<file path="config.mk">
export PLATFORM = asap7
export DESIGN_NAME = param_rx_responder
export DESIGN_NICKNAME = d
export VERILOG_FILES = /design/src/rtl/param_rx_responder.sv
export SDC_FILE = /design/constraint.sdc
export NUM_CORES = 1
export LEC_CHECK = 0
export BUFFER_PORTS_ARGS = -buffer_cell BUFx4_ASAP7_75t_R
export CORE_MARGIN = 1
export CORE_UTILIZATION = 55
export CORNER = BC
export CTS_CLUSTER_DIAMETER = 20
export DETAILED_ROUTE_END_ITERATION = 8
export PLACE_DENSITY = 0.84
export SLEW_MARGIN = 5
export SYNTH_ARGS = -nofsm -noshare
export SYNTH_HDL_FRONTEND = slang
export SYNTH_SLANG_ARGS = --single-unit
</file>
<file path="constraint.sdc">
# times in ps, capacitances in fF
create_clock -name i_clk -period 570 [get_ports i_clk]
set_input_delay 57 -clock i_clk [delete_from_list [all_inputs] [get_ports i_clk]]
set_output_delay 57 -clock i_clk [all_outputs]
set_load 1 [all_outputs]
</file>
<file path="src/rtl/param_rx_responder.sv">
// MBINIT.PARAM partner side: waits for the remote configuration request,
// negotiates it against local capabilities and returns the response.
module param_rx_responder #(
   parameter int SB_MSG_Width   = 4,
   parameter int PARAM_W        = 16,
   parameter int TIMEOUT_CYCLES = 255
) (
   input  logic                    i_clk,
   input  logic                    i_rst,
   input  logic                    i_MBINIT_en,
   input  logic                    i_sb_busy,
   input  logic                    i_falling_edge_busy,
   input  logic                    i_sb_valid,
   input  logic [SB_MSG_Width-1:0] i_decoded_sb_msg,
   input  logic [PARAM_W-1:0]      i_rx_param_data,
   input  logic [PARAM_W-1:0]      i_local_param,
   output logic [SB_MSG_Width-1:0] o_encoded_SB_msg,
   output logic                    o_msg_valid,
   output logic [PARAM_W-1:0]      o_tx_param_data,
   output logic                    o_PARAM_RX_end,
   output logic                    o_error_req
);

   localparam int CNT_W = $clog2(TIMEOUT_CYCLES + 1);
   localparam logic [CNT_W-1:0] TMO_LAST = CNT_W'(TIMEOUT_CYCLES - 1);
   localparam logic [SB_MSG_Width-1:0] MSG_REQ  = SB_MSG_Width'(1);
   localparam logic [SB_MSG_Width-1:0] MSG_RESP = SB_MSG_Width'(2);

   typedef enum logic [2:0] {
      IDLE,
      WAIT_REQ,
      NEGOTIATE,
      SEND_RESP,
      DONE,
      ERROR
   } state_t;

   state_t             state;
   logic [CNT_W-1:0]   tmo_cnt;
   logic [PARAM_W-1:0] remote_q;
   logic [PARAM_W-1:0] neg_w;
   logic [3:0]         rate_w;
   logic               req_hit;
   logic               unused_bits;

   assign req_hit = i_sb_valid && (i_decoded_sb_msg == MSG_REQ);
   assign rate_w  = (remote_q[3:0] < i_local_param[3:0]) ?
                    remote_q[3:0] : i_local_param[3:0];

   // Remote only contributes capability bits; IDs and swing are ours.
   always_comb begin
      neg_w        = '0;
      neg_w[3:0]   = rate_w;
      neg_w[4]     = remote_q[4] & i_local_param[4];
      neg_w[5]     = remote_q[5] & i_local_param[5];
      neg_w[7:6]   = i_local_param[7:6];
      neg_w[8]     = remote_q[8] & i_local_param[8];
      neg_w[13:9]  = i_local_param[13:9];
   end

   assign unused_bits = ^{remote_q[15:9], remote_q[7:6],
                          i_local_param[15:14]};

   always_ff @(posedge i_clk) begin
      if (i_rst) begin
         state            <= IDLE;
         tmo_cnt          <= '0;
         remote_q         <= '0;
         o_encoded_SB_msg <= '0;
         o_msg_valid      <= 1'b0;
         o_tx_param_data  <= '0;
         o_PARAM_RX_end   <= 1'b0;
         o_error_req      <= 1'b0;
      end else if (!i_MBINIT_en) begin
         state            <= IDLE;
         tmo_cnt          <= '0;
         o_encoded_SB_msg <= '0;
         o_msg_valid      <= 1'b0;
         o_tx_param_data  <= '0;
         o_PARAM_RX_end   <= 1'b0;
         o_error_req      <= 1'b0;
      end else begin
         unique case (state)
            IDLE: begin
               tmo_cnt <= '0;
               state   <= WAIT_REQ;
            end
            WAIT_REQ: begin
               // A request in the terminal-count cycle beats the timeout.
               if (req_hit) begin
                  remote_q <= i_rx_param_data;
                  tmo_cnt  <= '0;
                  state    <= NEGOTIATE;
               end else if (tmo_cnt == TMO_LAST) begin
                  tmo_cnt     <= '0;
                  o_error_req <= 1'b1;
                  state       <= ERROR;
               end else begin
                  tmo_cnt <= tmo_cnt + CNT_W'(1);
               end
            end
            NEGOTIATE: begin
               tmo_cnt <= '0;
               if (rate_w == 4'd0) begin
                  o_error_req <= 1'b1;
                  state       <= ERROR;
               end else if (!i_sb_busy) begin
                  o_msg_valid      <= 1'b1;
                  o_encoded_SB_msg <= MSG_RESP;
                  o_tx_param_data  <= neg_w;
                  state            <= SEND_RESP;
               end
            end
            SEND_RESP: begin
               tmo_cnt <= '0;
               if (i_falling_edge_busy) begin
                  o_msg_valid      <= 1'b0;
                  o_encoded_SB_msg <= '0;
                  o_PARAM_RX_end   <= 1'b1;
                  state            <= DONE;
               end
            end
            DONE: begin
               tmo_cnt <= '0;
            end
            ERROR: begin
               tmo_cnt <= '0;
            end
            default: begin
               tmo_cnt <= '0;
               state   <= IDLE;
            end
         endcase
      end
   end

endmodule

</file>
# Word-level counts from Yosys, hierarchy flattened
# Cells that the tools add are included.
[op_classes] bitwise_logic=8 muxes=19 add_sub_neg=1 n_eq_ne=15 n_lt_le_gt_ge=1 n_reduce_logical=14
[op_table] op="$mux W4" count=4
[op_table] op="$mux W3" count=5
[op_table] op="$pmux W3 S5" count=1
[op_table] op="$ne A2 B2 Y1 const B" count=6
[op_table] op="$reduce_and A4 Y1" count=3
[op_table] op="$add A8 B1 Y8 const B" count=1
[op_table] op="$eq A8 B8 Y1 const B" count=1
[op_table] op="$pmux W4 S2" count=1
[op_table] op="$eq A3 B2 Y1 const B" count=2
[op_table] op="$eq A3 B3 Y1 const B" count=2
[op_table] op="$mux W1" count=6
[op_table] op="$ne A3 B3 Y1 const B" count=2
[op_table] op="$reduce_and A3 Y1" count=2
[op_table] op="$not A1 Y1" count=5
[op_table] op="$reduce_or A5 Y1" count=1
[op_table] op="$eq A4 B1 Y1 const B" count=1
[op_table] op="$logic_not A4 Y1" count=1
[op_table] op="$lt A4 B4 Y1" count=1
[op_table] op="$pmux W1 S2" count=2
[op_table] op="$reduce_bool A2 Y1" count=2
[op_table] op="$reduce_or A2 Y1" count=2
[op_table] op="$and A1 B1 Y1" count=3
[op_table] op="$eq A3 B1 Y1 const B" count=1
[op_table] op="$logic_not A3 Y1" count=1
[op_table] op="other kinds (2)" count=2
[totals] in_bits=42 wordCells=66 out_inout_bits=23 reg_bits=41

# Longest topological paths before layout
# Gate-level depths: netlist of run 1.
[depth] ltp_word=5 depth_mapped=8 mapped_depth_nobuf=6

# Worst setup path before layout of run 1
# Ideal clock, no wire load.
[synth_timing] kind="input-to-reg" startpoint="input port i_local_param[0]" endpoint="register o_tx_param_data[0]" stages=7 setup_time_ps=13.0 required_time_ps=557.0 path_buffers=1 slack_ps=338.7 t_arrival_ps=218.3 path_cell_list="OA211x2 OR4x2 AO221x1 AND4x2 BUFx6f OA211x2 AOI211x1"
[synth_between] elab_chain_len=5
[synth_lines] element="start, declared" line="16" source="input logic [PARAM_W-1:0] i_local_param,"
[synth_lines] element="$lt A4 B4 Y1" line="47" source="assign rate_w = (remote_q[3:0] < i_local_param[3:0]) ?"
[synth_lines] element="$mux W4 *" line="47"
[synth_lines] element="$logic_not A4 Y1" line="104" source="if (rate_w == 4'd0) begin"
[synth_lines] element="$not A1 Y1 (no source line)"
[synth_lines] element="$reduce_and A3 Y1 (no source line)"
[synth_lines] element="end signal, assigned" line="110" source="o_tx_param_data <= neg_w;"
[synth_lines] element="end, declared" line="19" source="output logic [PARAM_W-1:0] o_tx_param_data,"
# Mark *: on every way between the ends. The rest lies on a longest branch, timed or not.
# A chain may end at the register's enable or synchronous reset.

# Worst setup path in the final report of run 1
[layout_timing] startpoint="register remote_q[3]" endpoint="register o_tx_param_data[2]"
[layout_between] elab_chain_len=5
[layout_lines] element="start, declared" line="40" source="logic [PARAM_W-1:0] remote_q;"
[layout_lines] element="start signal, assigned" line="91" source="remote_q <= i_rx_param_data;"
[layout_lines] element="$lt A4 B4 Y1" line="47"
[layout_lines] element="$mux W4 *" line="47"
[layout_lines] element="$logic_not A4 Y1" line="104"
[layout_lines] element="$not A1 Y1 (no source line)"
[layout_lines] element="$reduce_and A3 Y1 (no source line)"
# Marked as above.

==> metrics.txt, run 1 <==
startpoint types register; Worst Hold Class register to register; Rows 24; Max Fclk between 4 and 5 GHz; Main synth FF type DFFHQNx1; max_cap viols 0; setup TNS 0 ps; Initial Util 0.5803; ANT cells 0; Synth top area share 0.4021; Max VDD drop between 1 and 1.5 mV; PD cells roughly 5400 mW/mm^2; Async SR Flop Fraction 0; Core ar. approximately 44 um^2; Worst Path Class, Setup register to register; first drt pass iteration count 3; layout net count 291; overall routing resource usage 0.07525; #FFs+latches synth 35; share of layout cells above drive strength 1 0.4600; number of global-route vias before repair 1723; CP Capture Point o_tx_param_data[2]$_SDFFE_PP0P_; Seq/Total Area, Yosys 0.4021; Worst EP required slightly below 600 ps; CTS sink cnt 35; slowest stage delay, CP 59 ps; Largest delay share family, worst path compound AO/OA/AOI/OAI gates; Synth area leader DFFHQNx1; R2R depth 6; Worst-path clk slew 25 ps; status completed; slowest cell on the critical path DFFHQNx1; postcts setup bufs 0; crit path capture type register; worst r2r src remote_q[3]$_SDFFE_PP0P_; IO buf count 48; DR WL/cell between 1 and 1.5 um; H-tree levels 2; fin. max-slew vios 0; die footprint between 70 and 80 um^2; syn_area_per_cell around 0.13 um^2; top-count cell post-synth DFFHQNx1; post-cts sizing count 0; Post-Syn Area 25.38 um^2; Synth top cells by count 35 x DFFHQNx1, 29 x INVx1, 22 x OA211x2; io pins 65; pin count of the biggest net entering global routing 19; total CTS buffers 5; Die X 8.793 um; worst-path fanout max 18; DR vias/cell 6.144; drt initial violations 24; clock buffer depth 2; Reg2Reg Setup Slack ~330 ps; # setup viols final 0; antenna viol nets, final 0; worst reg2reg endpoint o_tx_param_data[2]$_SDFFE_PP0P_; DRC 0; Die Y 8.793 um; Total Routed Length between 400 and 500 um; Yosys warning total 1; data arrival time of the worst path around 270 ps; RSZ-0062 raised after global routing false; Worst Path Buf+Inv 0; Power Total 0.0001715 W; Rel. slew slack 0.8267; placed cell area 31.06 um^2; CTS tree done; clk root buf BUFx2; static leakage ~21 nW; CTS Hold Bufs 0; first-pass GRT wire length approximately 750 um; Critical Path Start remote_q[3]$_SDFFE_PP0P_; Levels on crit path 6; clock insertion delay at the later pin of the skew report roughly 38 ps; final hold vios 0; crit-path cells XNOR2x1 > OR4x2 > AO221x1 > AND4x2 > OA211x2 > AOI211x1; min Tclk post-route between 200 and 250 ps; post-synthesis cell type count 27; part of the cycle the worst path needs 0.4284; Detailed Place HPWL around 360 um; area delta synth->final 25.44%; total grt overflow 0; synthesized instance count just under 200; top post-synthesis cells by area DFFHQNx1 40%, OA211x2 10%, NAND2x1 5.5%, INVx1 5.0%, AND3x1 4.1%; Design Area, Final 31.84 um^2; clock skew between 3 and 4 ps; Placer Congestion slightly below 0.5; via count approximately 1800; Worst-Margin Slew approximately 55 ps
## per-stage QoR
stage | cells | util | hold slack (ps) | setup WS (ps)
after floorplan | 203 | - | 35.37 | 338.7
after global placement | 290 | 0.7100 | 36.23 | 303.7
after detailed placement | 290 | 0.7100 | 36.50 | 303.4
after CTS | 298 | 0.7280 | 37.22 | 326.4
after global routing | 298 | 0.7280 | 37.74 | 320.3
final | 298 | 0.7280 | 36.96 | 325.8
## registers in the layout, indices dropped and copies added, names as in the netlist
name / flops
o_encoded_SB_msg: 1
state: 3
o_PARAM_RX_end: 1
o_tx_param_data: 14
remote_q: 7
o_error_req: 1
tmo_cnt: 8
## layout by cell type (no fill, tap or decap), types with 2 or more instances in the layout
cell type  Yosys  layout
OA211x2       22      22
AND3x1        12      12
OR3x1          7       7
XNOR2x1        2       2
AND2x2         8       8
AND4x2         2       2
INVx1         29      29
OR4x1          2       2
AO21x1         7       7
OR2x4          5       5
NOR2x1         8       8
DFFHQNx1      35      35
TIELOx1        1       5
XOR2x2         2       2
AOI211x1       3       3
AND4x1         2       2
AO221x1        2       2
NAND2x1       16      16
OR2x2         10      10
AOI21x1        4       4
BUFx2          7       5
BUFx4          0      48
OA21x2         7       7
## power breakdown
| group | switching, W | internal, W |
|---|---|---|
| combinational | 0.00000732 | 0.0000102 |
| sequential | 0.000000673 | 0.0000925 |
| clock | 0.0000319 | 0.0000288 |
| total | 0.0000399 | 0.000132 |
## how the worst min path moves through the flow
stage                                              to                         from  cells after the start
after global routing      o_PARAM_RX_end$_SDFFE_PP0P_  o_PARAM_RX_end$_SDFFE_PP0P_                      1
after global placement    o_PARAM_RX_end$_SDFFE_PP0P_  o_PARAM_RX_end$_SDFFE_PP0P_                      1
after CTS                 o_PARAM_RX_end$_SDFFE_PP0P_  o_PARAM_RX_end$_SDFFE_PP0P_                      1
after detailed placement  o_PARAM_RX_end$_SDFFE_PP0P_  o_PARAM_RX_end$_SDFFE_PP0P_                      1
final                     o_PARAM_RX_end$_SDFFE_PP0P_  o_PARAM_RX_end$_SDFFE_PP0P_                      1
after floorplan           o_PARAM_RX_end$_SDFFE_PP0P_  o_PARAM_RX_end$_SDFFE_PP0P_                      1
## kinds of logic after synthesis
logic type | count (synthesis) | synth area share
other cells | 1 | 0.001723
fa+ha+maj | 1 | 0.005169
simple gates | 74 | 0.2746
flops | 35 | 0.4021
compound gates | 46 | 0.2085
buf+inv | 38 | 0.08156
xor+xnor | 4 | 0.02642
## metal layers
layer | part of all wire | wire length, um | global-route usage
M2 | 0.40 | 176 | 0.1613
M3 | 0.47 | 207 | 0.1414
M4 | 0.077 | 34 | 0.03485
M5 | 0.052 | 23 | 0.03143
M6 | 0 | 0 | 0
M7 | 0 | 0 | 0
## worst register-to-register path, stage by stage (launching register included)
cell,delay [ps]
DFFHQNx1,59
XNOR2x1,23
OR4x2,38
AO221x1,29
AND4x2,32
OA211x2,40
AOI211x1,11
## cell type report
| type | instances | area (um^2) |
|---|---|---|
| well taps | 48 | 1.400 |
| multi-input cells | 125 | 13.06 |
| fillers | 251 | 11.90 |
| repair buffers | 48 | 4.899 |
| clock buffers | 7 | 0.7144 |
| flip-flops and latches | 35 | 10.21 |
| tie cells | 5 | 0.2187 |
| inverters | 29 | 1.268 |
| clock inverters | 1 | 0.07290 |
Note: power is estimated with default switching activity, not from simulation.
==> run 2, diff against run 1 <==
CORE_UTILIZATION = 46   (was 55)
PLACE_DENSITY = 0.75   (was 0.84)
clock period = 216 ps   (was 570 ps; I/O delays follow)
==> run 2 against run 1 <==
Sequential power increased to 2.6 times the previous value; sequential cell count did not move; hold slack got worse by 31 ps; global-route usage is 0.40 points lower; clock power grew to 2.7 times the previous value; largest cell class unchanged; largest power group unchanged.
==> metrics.txt, run 2 (synthesized netlist as in run 1, its figures left out) <==
Rel. slew slack 0.8247 (was 0.8267); RSZ-0062 raised after global routing true (was false); Worst Path Class, Setup register to register (unchanged); clock buffer depth 2 (unchanged); H-tree levels 2 (unchanged); fin. max-slew vios 0 (unchanged); Design Area, Final 34.03 um^2 (was 31.84 um^2); clk root buf BUFx2 (unchanged); Rows 27 (was 24); Detailed Place HPWL 371 um (was 355.6 um); register with the most flip-flops o_tx_param_data (unchanged); worst-path fanout max 10 (was 18); die footprint 88.89 um^2 (was 77.32 um^2); layout net count 313 (was 291); pin count of the biggest net entering global routing 16 (was 19); area delta synth->final 34.06% (was 25.44%); Worst Hold Class input port to register (was register to register); drt initial violations 41 (was 24); ANT cells 0 (unchanged); Worst-path clk slew 27 ps (was 25 ps); first-pass GRT wire length 804 um (was 745 um); status completed (unchanged); part of the cycle the worst path needs 0.9827 (was 0.4284); Worst EP required 247 ps (was 596 ps); total CTS buffers 5 (unchanged); Core ar. 53.93 um^2 (was 43.74 um^2); utilization after layout 0.6310 (was 0.7280); via count 1932 (was 1831); max_cap viols 0 (unchanged); max reg flops 14 (unchanged); Max VDD drop 3.633 mV (was 1.260 mV); first drt pass iteration count 2 (was 3); CTS tree done (unchanged); CTS sink cnt 35 (unchanged); Max Fclk 4.711 GHz (was 4.095 GHz); Placer Congestion 0.5234 (was 0.4943); PD cells 13500 mW/mm^2 (was 5385 mW/mm^2); io pins 65 (unchanged); startpoint types register (unchanged); min Tclk post-route 212.3 ps (was 244.2 ps); highest-count cells in the layout ignoring fill and taps 48 x BUFx4, 34 x DFFHQNx1, 29 x INVx1 (was 48 x BUFx4, 35 x DFFHQNx1, 29 x INVx1); Die X 9.428 um (was 8.793 um); antenna viol nets, final 0 (unchanged); Worst-Margin Slew 56.09 ps (was 55.46 ps); static leakage 24.12 nW (was 21.43 nW); # setup viols final 0 (unchanged); total grt overflow 0 (unchanged); clock insertion delay at the later pin of the skew report 39 ps (was 38 ps); Top Registers o_tx_param_data (14), tmo_cnt (8), remote_q (7) (unchanged); clock skew 3.491 ps (was 3.081 ps); DRC 0 (unchanged); number of global-route vias before repair 1934 (was 1723); Reg area 10.22 um^2 (was 10.21 um^2); data arrival time of the worst path 243 ps (was 270 ps); footprint of the multi-input gates 13.18 um^2 (was 13.06 um^2); overall routing resource usage 0.07125 (was 0.07525); final hold vios 0 (unchanged); IO buf count 48 (unchanged); Initial Util 0.4707 (was 0.5803); fill count 306 (was 251); share of layout cells above drive strength 1 0.5074 (was 0.4600); commonest non-fill, non-tap cell in the layout BUFx4 (unchanged); crit path capture type register (unchanged); Die Y 9.428 um (was 8.793 um); DR vias/cell 5.926 (was 6.144); Reg2Reg Setup Slack 4 ps (was 326 ps); Total Routed Length 479 um (was 443 um); placed cell area 32.82 um^2 (was 31.06 um^2); DR WL/cell 1.469 um (was 1.487 um)
run 2: changes by cell type in the layout (fill, tap and decap cells not counted):
cell / change
INVx5: +1
AND4x2: +1
BUFx6f: +1
DFFHQNx2: +1
DFFHQNx1: -1
BUFx4f: -1
BUFx3: +20
run 2: where the power goes:
| part | leakage, nW | internal (W) | total [W] | switching [W] |
|---|---|---|---|---|
| Sequential | 5.82 | 0.000244 | 0.000245 | 0.000000966 |
| Clock | 0.576 | 0.0000692 | 0.000161 | 0.0000920 |
| Combinational | 17.7 | 0.0000312 | 0.0000528 | 0.0000216 |
run 2: per-layer routing:
metal  part of all wire  routed length (um)  up-vias  global-route usage
M1                    -                   -      806                   -
M2                 0.39                 186     1001              0.1426
M3                 0.48                 228       89              0.1384
M4                0.079                  38       36             0.03586
M5                0.052                  25        0             0.03165
M6                    0                   0        0                   0
M7                    0                   0        -                   0
run 2: timing repair:
item,in CTS,in global routing
pin swaps,1,2
cloned,1,0
setup buffers,2,1
setup endpoints to repair,9,11
hold buffers,0,0
resized for setup,1,2
run 2: worst paths after layout:
kind,startpoint,to,cells after the start
worst max register to register,remote_q[2]$_SDFFE_PP0P_,o_tx_param_data[7]$_SDFFE_PP0P_,6
worst min-delay path,i_local_param[6],o_tx_param_data[6]$_SDFFE_PP0P_,2
worst min register to register,o_PARAM_RX_end$_SDFFE_PP0P_,o_PARAM_RX_end$_SDFFE_PP0P_,1
worst max-delay path,remote_q[2]$_SDFFE_PP0P_,o_tx_param_data[7]$_SDFFE_PP0P_,6
run 2: per-stage QoR:
step	hold WS (ps)	setup slack (ps)	instances	TNS, ps	power [W]
3_3_place_gp	36.35	-6.833	314	-38.74	0.0003073
2_1_floorplan	32.68	-4.219	203	-19.97	0.0002799
5_1_grt	2.756	-2.865	326	-13.34	0.0004709
6_report	5.465	3.747	326	0	0.0004593
4_1_cts	4.017	2.637	325	0	0.0004620
3_5_place_dp	38.06	-9.195	314	-59.66	0.0003076
run 2: worst max-delay path, stage by stage, from the launching register on:
cell,delay [ps]
DFFHQNx2,52
XNOR2x1,18
OR4x2,35
AO221x1,29
AND2x2,21
NAND3x2,22
OA211x2,26
run 2: layout make-up:
| type | count | area share |
|---|---|---|
| tie cells | 5 | 0.006427 |
| repair buffers | 69 | 0.1997 |
| flip-flops and latches | 35 | 0.3003 |
| well taps | 54 | 0.04627 |
| multi-input cells | 126 | 0.3873 |
| inverters | 29 | 0.03728 |
| clock inverters | 2 | 0.005141 |
| clock buffers | 6 | 0.01757 |
==> run 3, diff against run 2 <==
PLACE_DENSITY = 0.89   (was 0.75)
==> run 3 against run 2 <==
Total power is 0.13% lower; utilization is 0.46 points lower; combinational power is 3% lower; clock skew is 0.27 ps higher; routed wire length is 4.4% lower; register-to-register slack hardly changed; worst setup slack better by 0.68 ps; largest cell class unchanged; cell area is 0.73% lower; critical path type unchanged; maximum frequency is 0.32% higher; global-route usage is 0.47 points lower; non-clock buffer count is 3 lower.
==> metrics.txt, run 3 (synthesized netlist as in run 1, its figures left out) <==
Die Y 9.428 um (unchanged); crit path capture type register (unchanged); total CTS buffers 5 (unchanged); Worst Path Class, Setup register to register (unchanged); H-tree levels 2 (unchanged); Core ar. 53.93 um^2 (unchanged); fin. max-slew vios 0 (unchanged); RSZ-0062 raised after global routing true (unchanged); clk root buf BUFx2 (unchanged); WL M3 214 um (was 228 um); IO buf count 48 (unchanged); DRC 0 (unchanged); Initial Util 0.4707 (unchanged); highest-count cells in the layout ignoring fill and taps 48 x BUFx4, 34 x DFFHQNx1, 29 x INVx1 (unchanged); Rel. slew slack 0.8237 (was 0.8247); PD cells 13580 mW/mm^2 (was 13500 mW/mm^2); Top Metal Used M5 (unchanged); clock buffer depth 2 (unchanged); pin count of the biggest net entering global routing 17 (was 16); total grt overflow 0 (unchanged); static leakage 23.88 nW (was 24.12 nW); status completed (unchanged); ANT cells 0 (unchanged); Critical Path Start remote_q[2]$_SDFFE_PP0P_ (unchanged); Rows 27 (unchanged); area delta synth->final 33.08% (was 34.06%); commonest non-fill, non-tap cell in the layout BUFx4 (unchanged); CTS Hold Bufs 0 (unchanged); max reg flops 14 (unchanged); # setup viols final 0 (unchanged); Max Fclk 4.726 GHz (was 4.711 GHz); final hold slack 5.667 ps (was 5.465 ps); worst r2r src remote_q[2]$_SDFFE_PP0P_ (unchanged); Worst Hold Class input port to register (unchanged); Power Total 0.0004587 W (was 0.0004593 W); layout net count 310 (was 313); via count 1924 (was 1932); CTS sink cnt 35 (unchanged); register with the most flip-flops o_tx_param_data (unchanged); DR WL/cell 1.418 um (was 1.469 um); number of global-route vias before repair 1921 (was 1934); Reg2Reg Setup Slack 4 ps (about the same); Top Registers o_tx_param_data (14), tmo_cnt (8), remote_q (7) (unchanged); part of the cycle the worst path needs 0.9795 (was 0.9827); Detailed Place HPWL 358.8 um (was 371 um); Die X 9.428 um (unchanged); Worst-path clk slew 26 ps (was 27 ps); startpoint types register (unchanged); worst reg2reg endpoint o_tx_param_data[7]$_SDFFE_PP0P_ (unchanged); die footprint 88.89 um^2 (unchanged); Levels on crit path 6 (unchanged); Worst-Margin Slew 56.40 ps (was 56.09 ps); Worst Path Buf+Inv 0 (unchanged); crit-path cells XNOR2x1 > OR4x2 > AO221x1 > AND2x2 > NAND3x2 > OA211x2 (unchanged); slowest stage delay, CP 52 ps (about the same); Worst EP required 246 ps (was 247 ps); clock insertion delay at the later pin of the skew report 39 ps (about the same); slowest cell on the critical path DFFHQNx2 (unchanged); max_cap viols 0 (unchanged); R2R depth 6 (unchanged); drt initial violations 15 (was 41); io pins 65 (unchanged); CP Capture Point o_tx_param_data[7]$_SDFFE_PP0P_ (unchanged); final hold vios 0 (unchanged); clock skew 3.759 ps (was 3.491 ps); CTS tree done (unchanged); share of layout cells above drive strength 1 0.5019 (was 0.5074); M4 wire length 46 um (was 38 um); overall routing resource usage 0.06655 (was 0.07125); first drt pass iteration count 3 (was 2); min Tclk post-route 211.6 ps (was 212.3 ps); data arrival time of the worst path 242 ps (was 243 ps); Total Routed Length 458 um (was 479 um); DR vias/cell 5.957 (was 5.926); Largest delay share family, worst path simple AND/OR/NAND/NOR gates (unchanged); M2 WL 172 um (was 186 um); worst-path fanout max 10 (unchanged); first-pass GRT wire length 766 um (was 804 um); antenna viol nets, final 0 (unchanged); Max VDD drop 2.701 mV (was 3.633 mV); Placer Congestion 0.4972 (was 0.5234)
## run 3: layout make-up
| type | instances | area, um^2 |
|---|---|---|
| Fill cell | 268 | 20.15 |
| Multi-Input combinational cell | 126 | 13.18 |
| Sequential cell | 35 | 10.22 |
| Timing Repair Buffer | 66 | 6.532 |
| Tap cell | 54 | 1.575 |
| Inverter | 29 | 1.268 |
| Clock buffer | 7 | 0.7144 |
| Tie cell | 5 | 0.2187 |
| Clock inverter | 1 | 0.07290 |
## run 3: what timing repair did
item	4_1_cts	5_1_grt
gates cloned	1	0
setup buffers	1	1
setup endpoints to repair	8	11
hold endpoints to repair	0	0
resized for setup	1	1
pin swaps	1	2
## run 3: worst min path at each step
stage / from / to / slack [ps] / cells after the start
2_1_floorplan: i_local_param[10] / o_tx_param_data[10]$_SDFFE_PP0P_ / 33 / 1
3_3_place_gp: o_PARAM_RX_end$_SDFFE_PP0P_ / o_PARAM_RX_end$_SDFFE_PP0P_ / 36 / 1
3_5_place_dp: o_PARAM_RX_end$_SDFFE_PP0P_ / o_PARAM_RX_end$_SDFFE_PP0P_ / 37 / 1
4_1_cts: i_rx_param_data[3] / remote_q[3]$_SDFFE_PP0P_ / 6 / 2
5_1_grt: i_rx_param_data[3] / remote_q[3]$_SDFFE_PP0P_ / 4 / 2
6_report: i_rx_param_data[3] / remote_q[3]$_SDFFE_PP0P_ / 6 / 2
## run 3: routing by layer
layer,GRT usage,up-vias
M7,0,-
M6,0,0
M3,0.1330,114
M2,0.1322,973
M1,-,799
M5,0.02629,0
M4,0.03260,38
## run 3: where the power goes
part	leakage (nW)	switching (W)	internal (W)
Clock	0.582	0.0000862	0.0000761
Sequential	5.82	0.000000958	0.000244
Combinational	17.5	0.0000213	0.0000298
## run 3: stage by stage
step	instance area (um^2)	instances	utilization	setup TNS, ps	worst slack [ps]
after floorplan	25.57	203	-	-19.97	-4.219
after global placement	32.64	312	0.6053	-15.83	-3.303
after detailed placement	32.64	312	0.6053	-21.78	-4.546
after CTS	33.64	322	0.6237	0	3.212
after global routing	33.78	323	0.6264	-2.094	-0.6935
final	33.78	323	0.6264	0	4.427
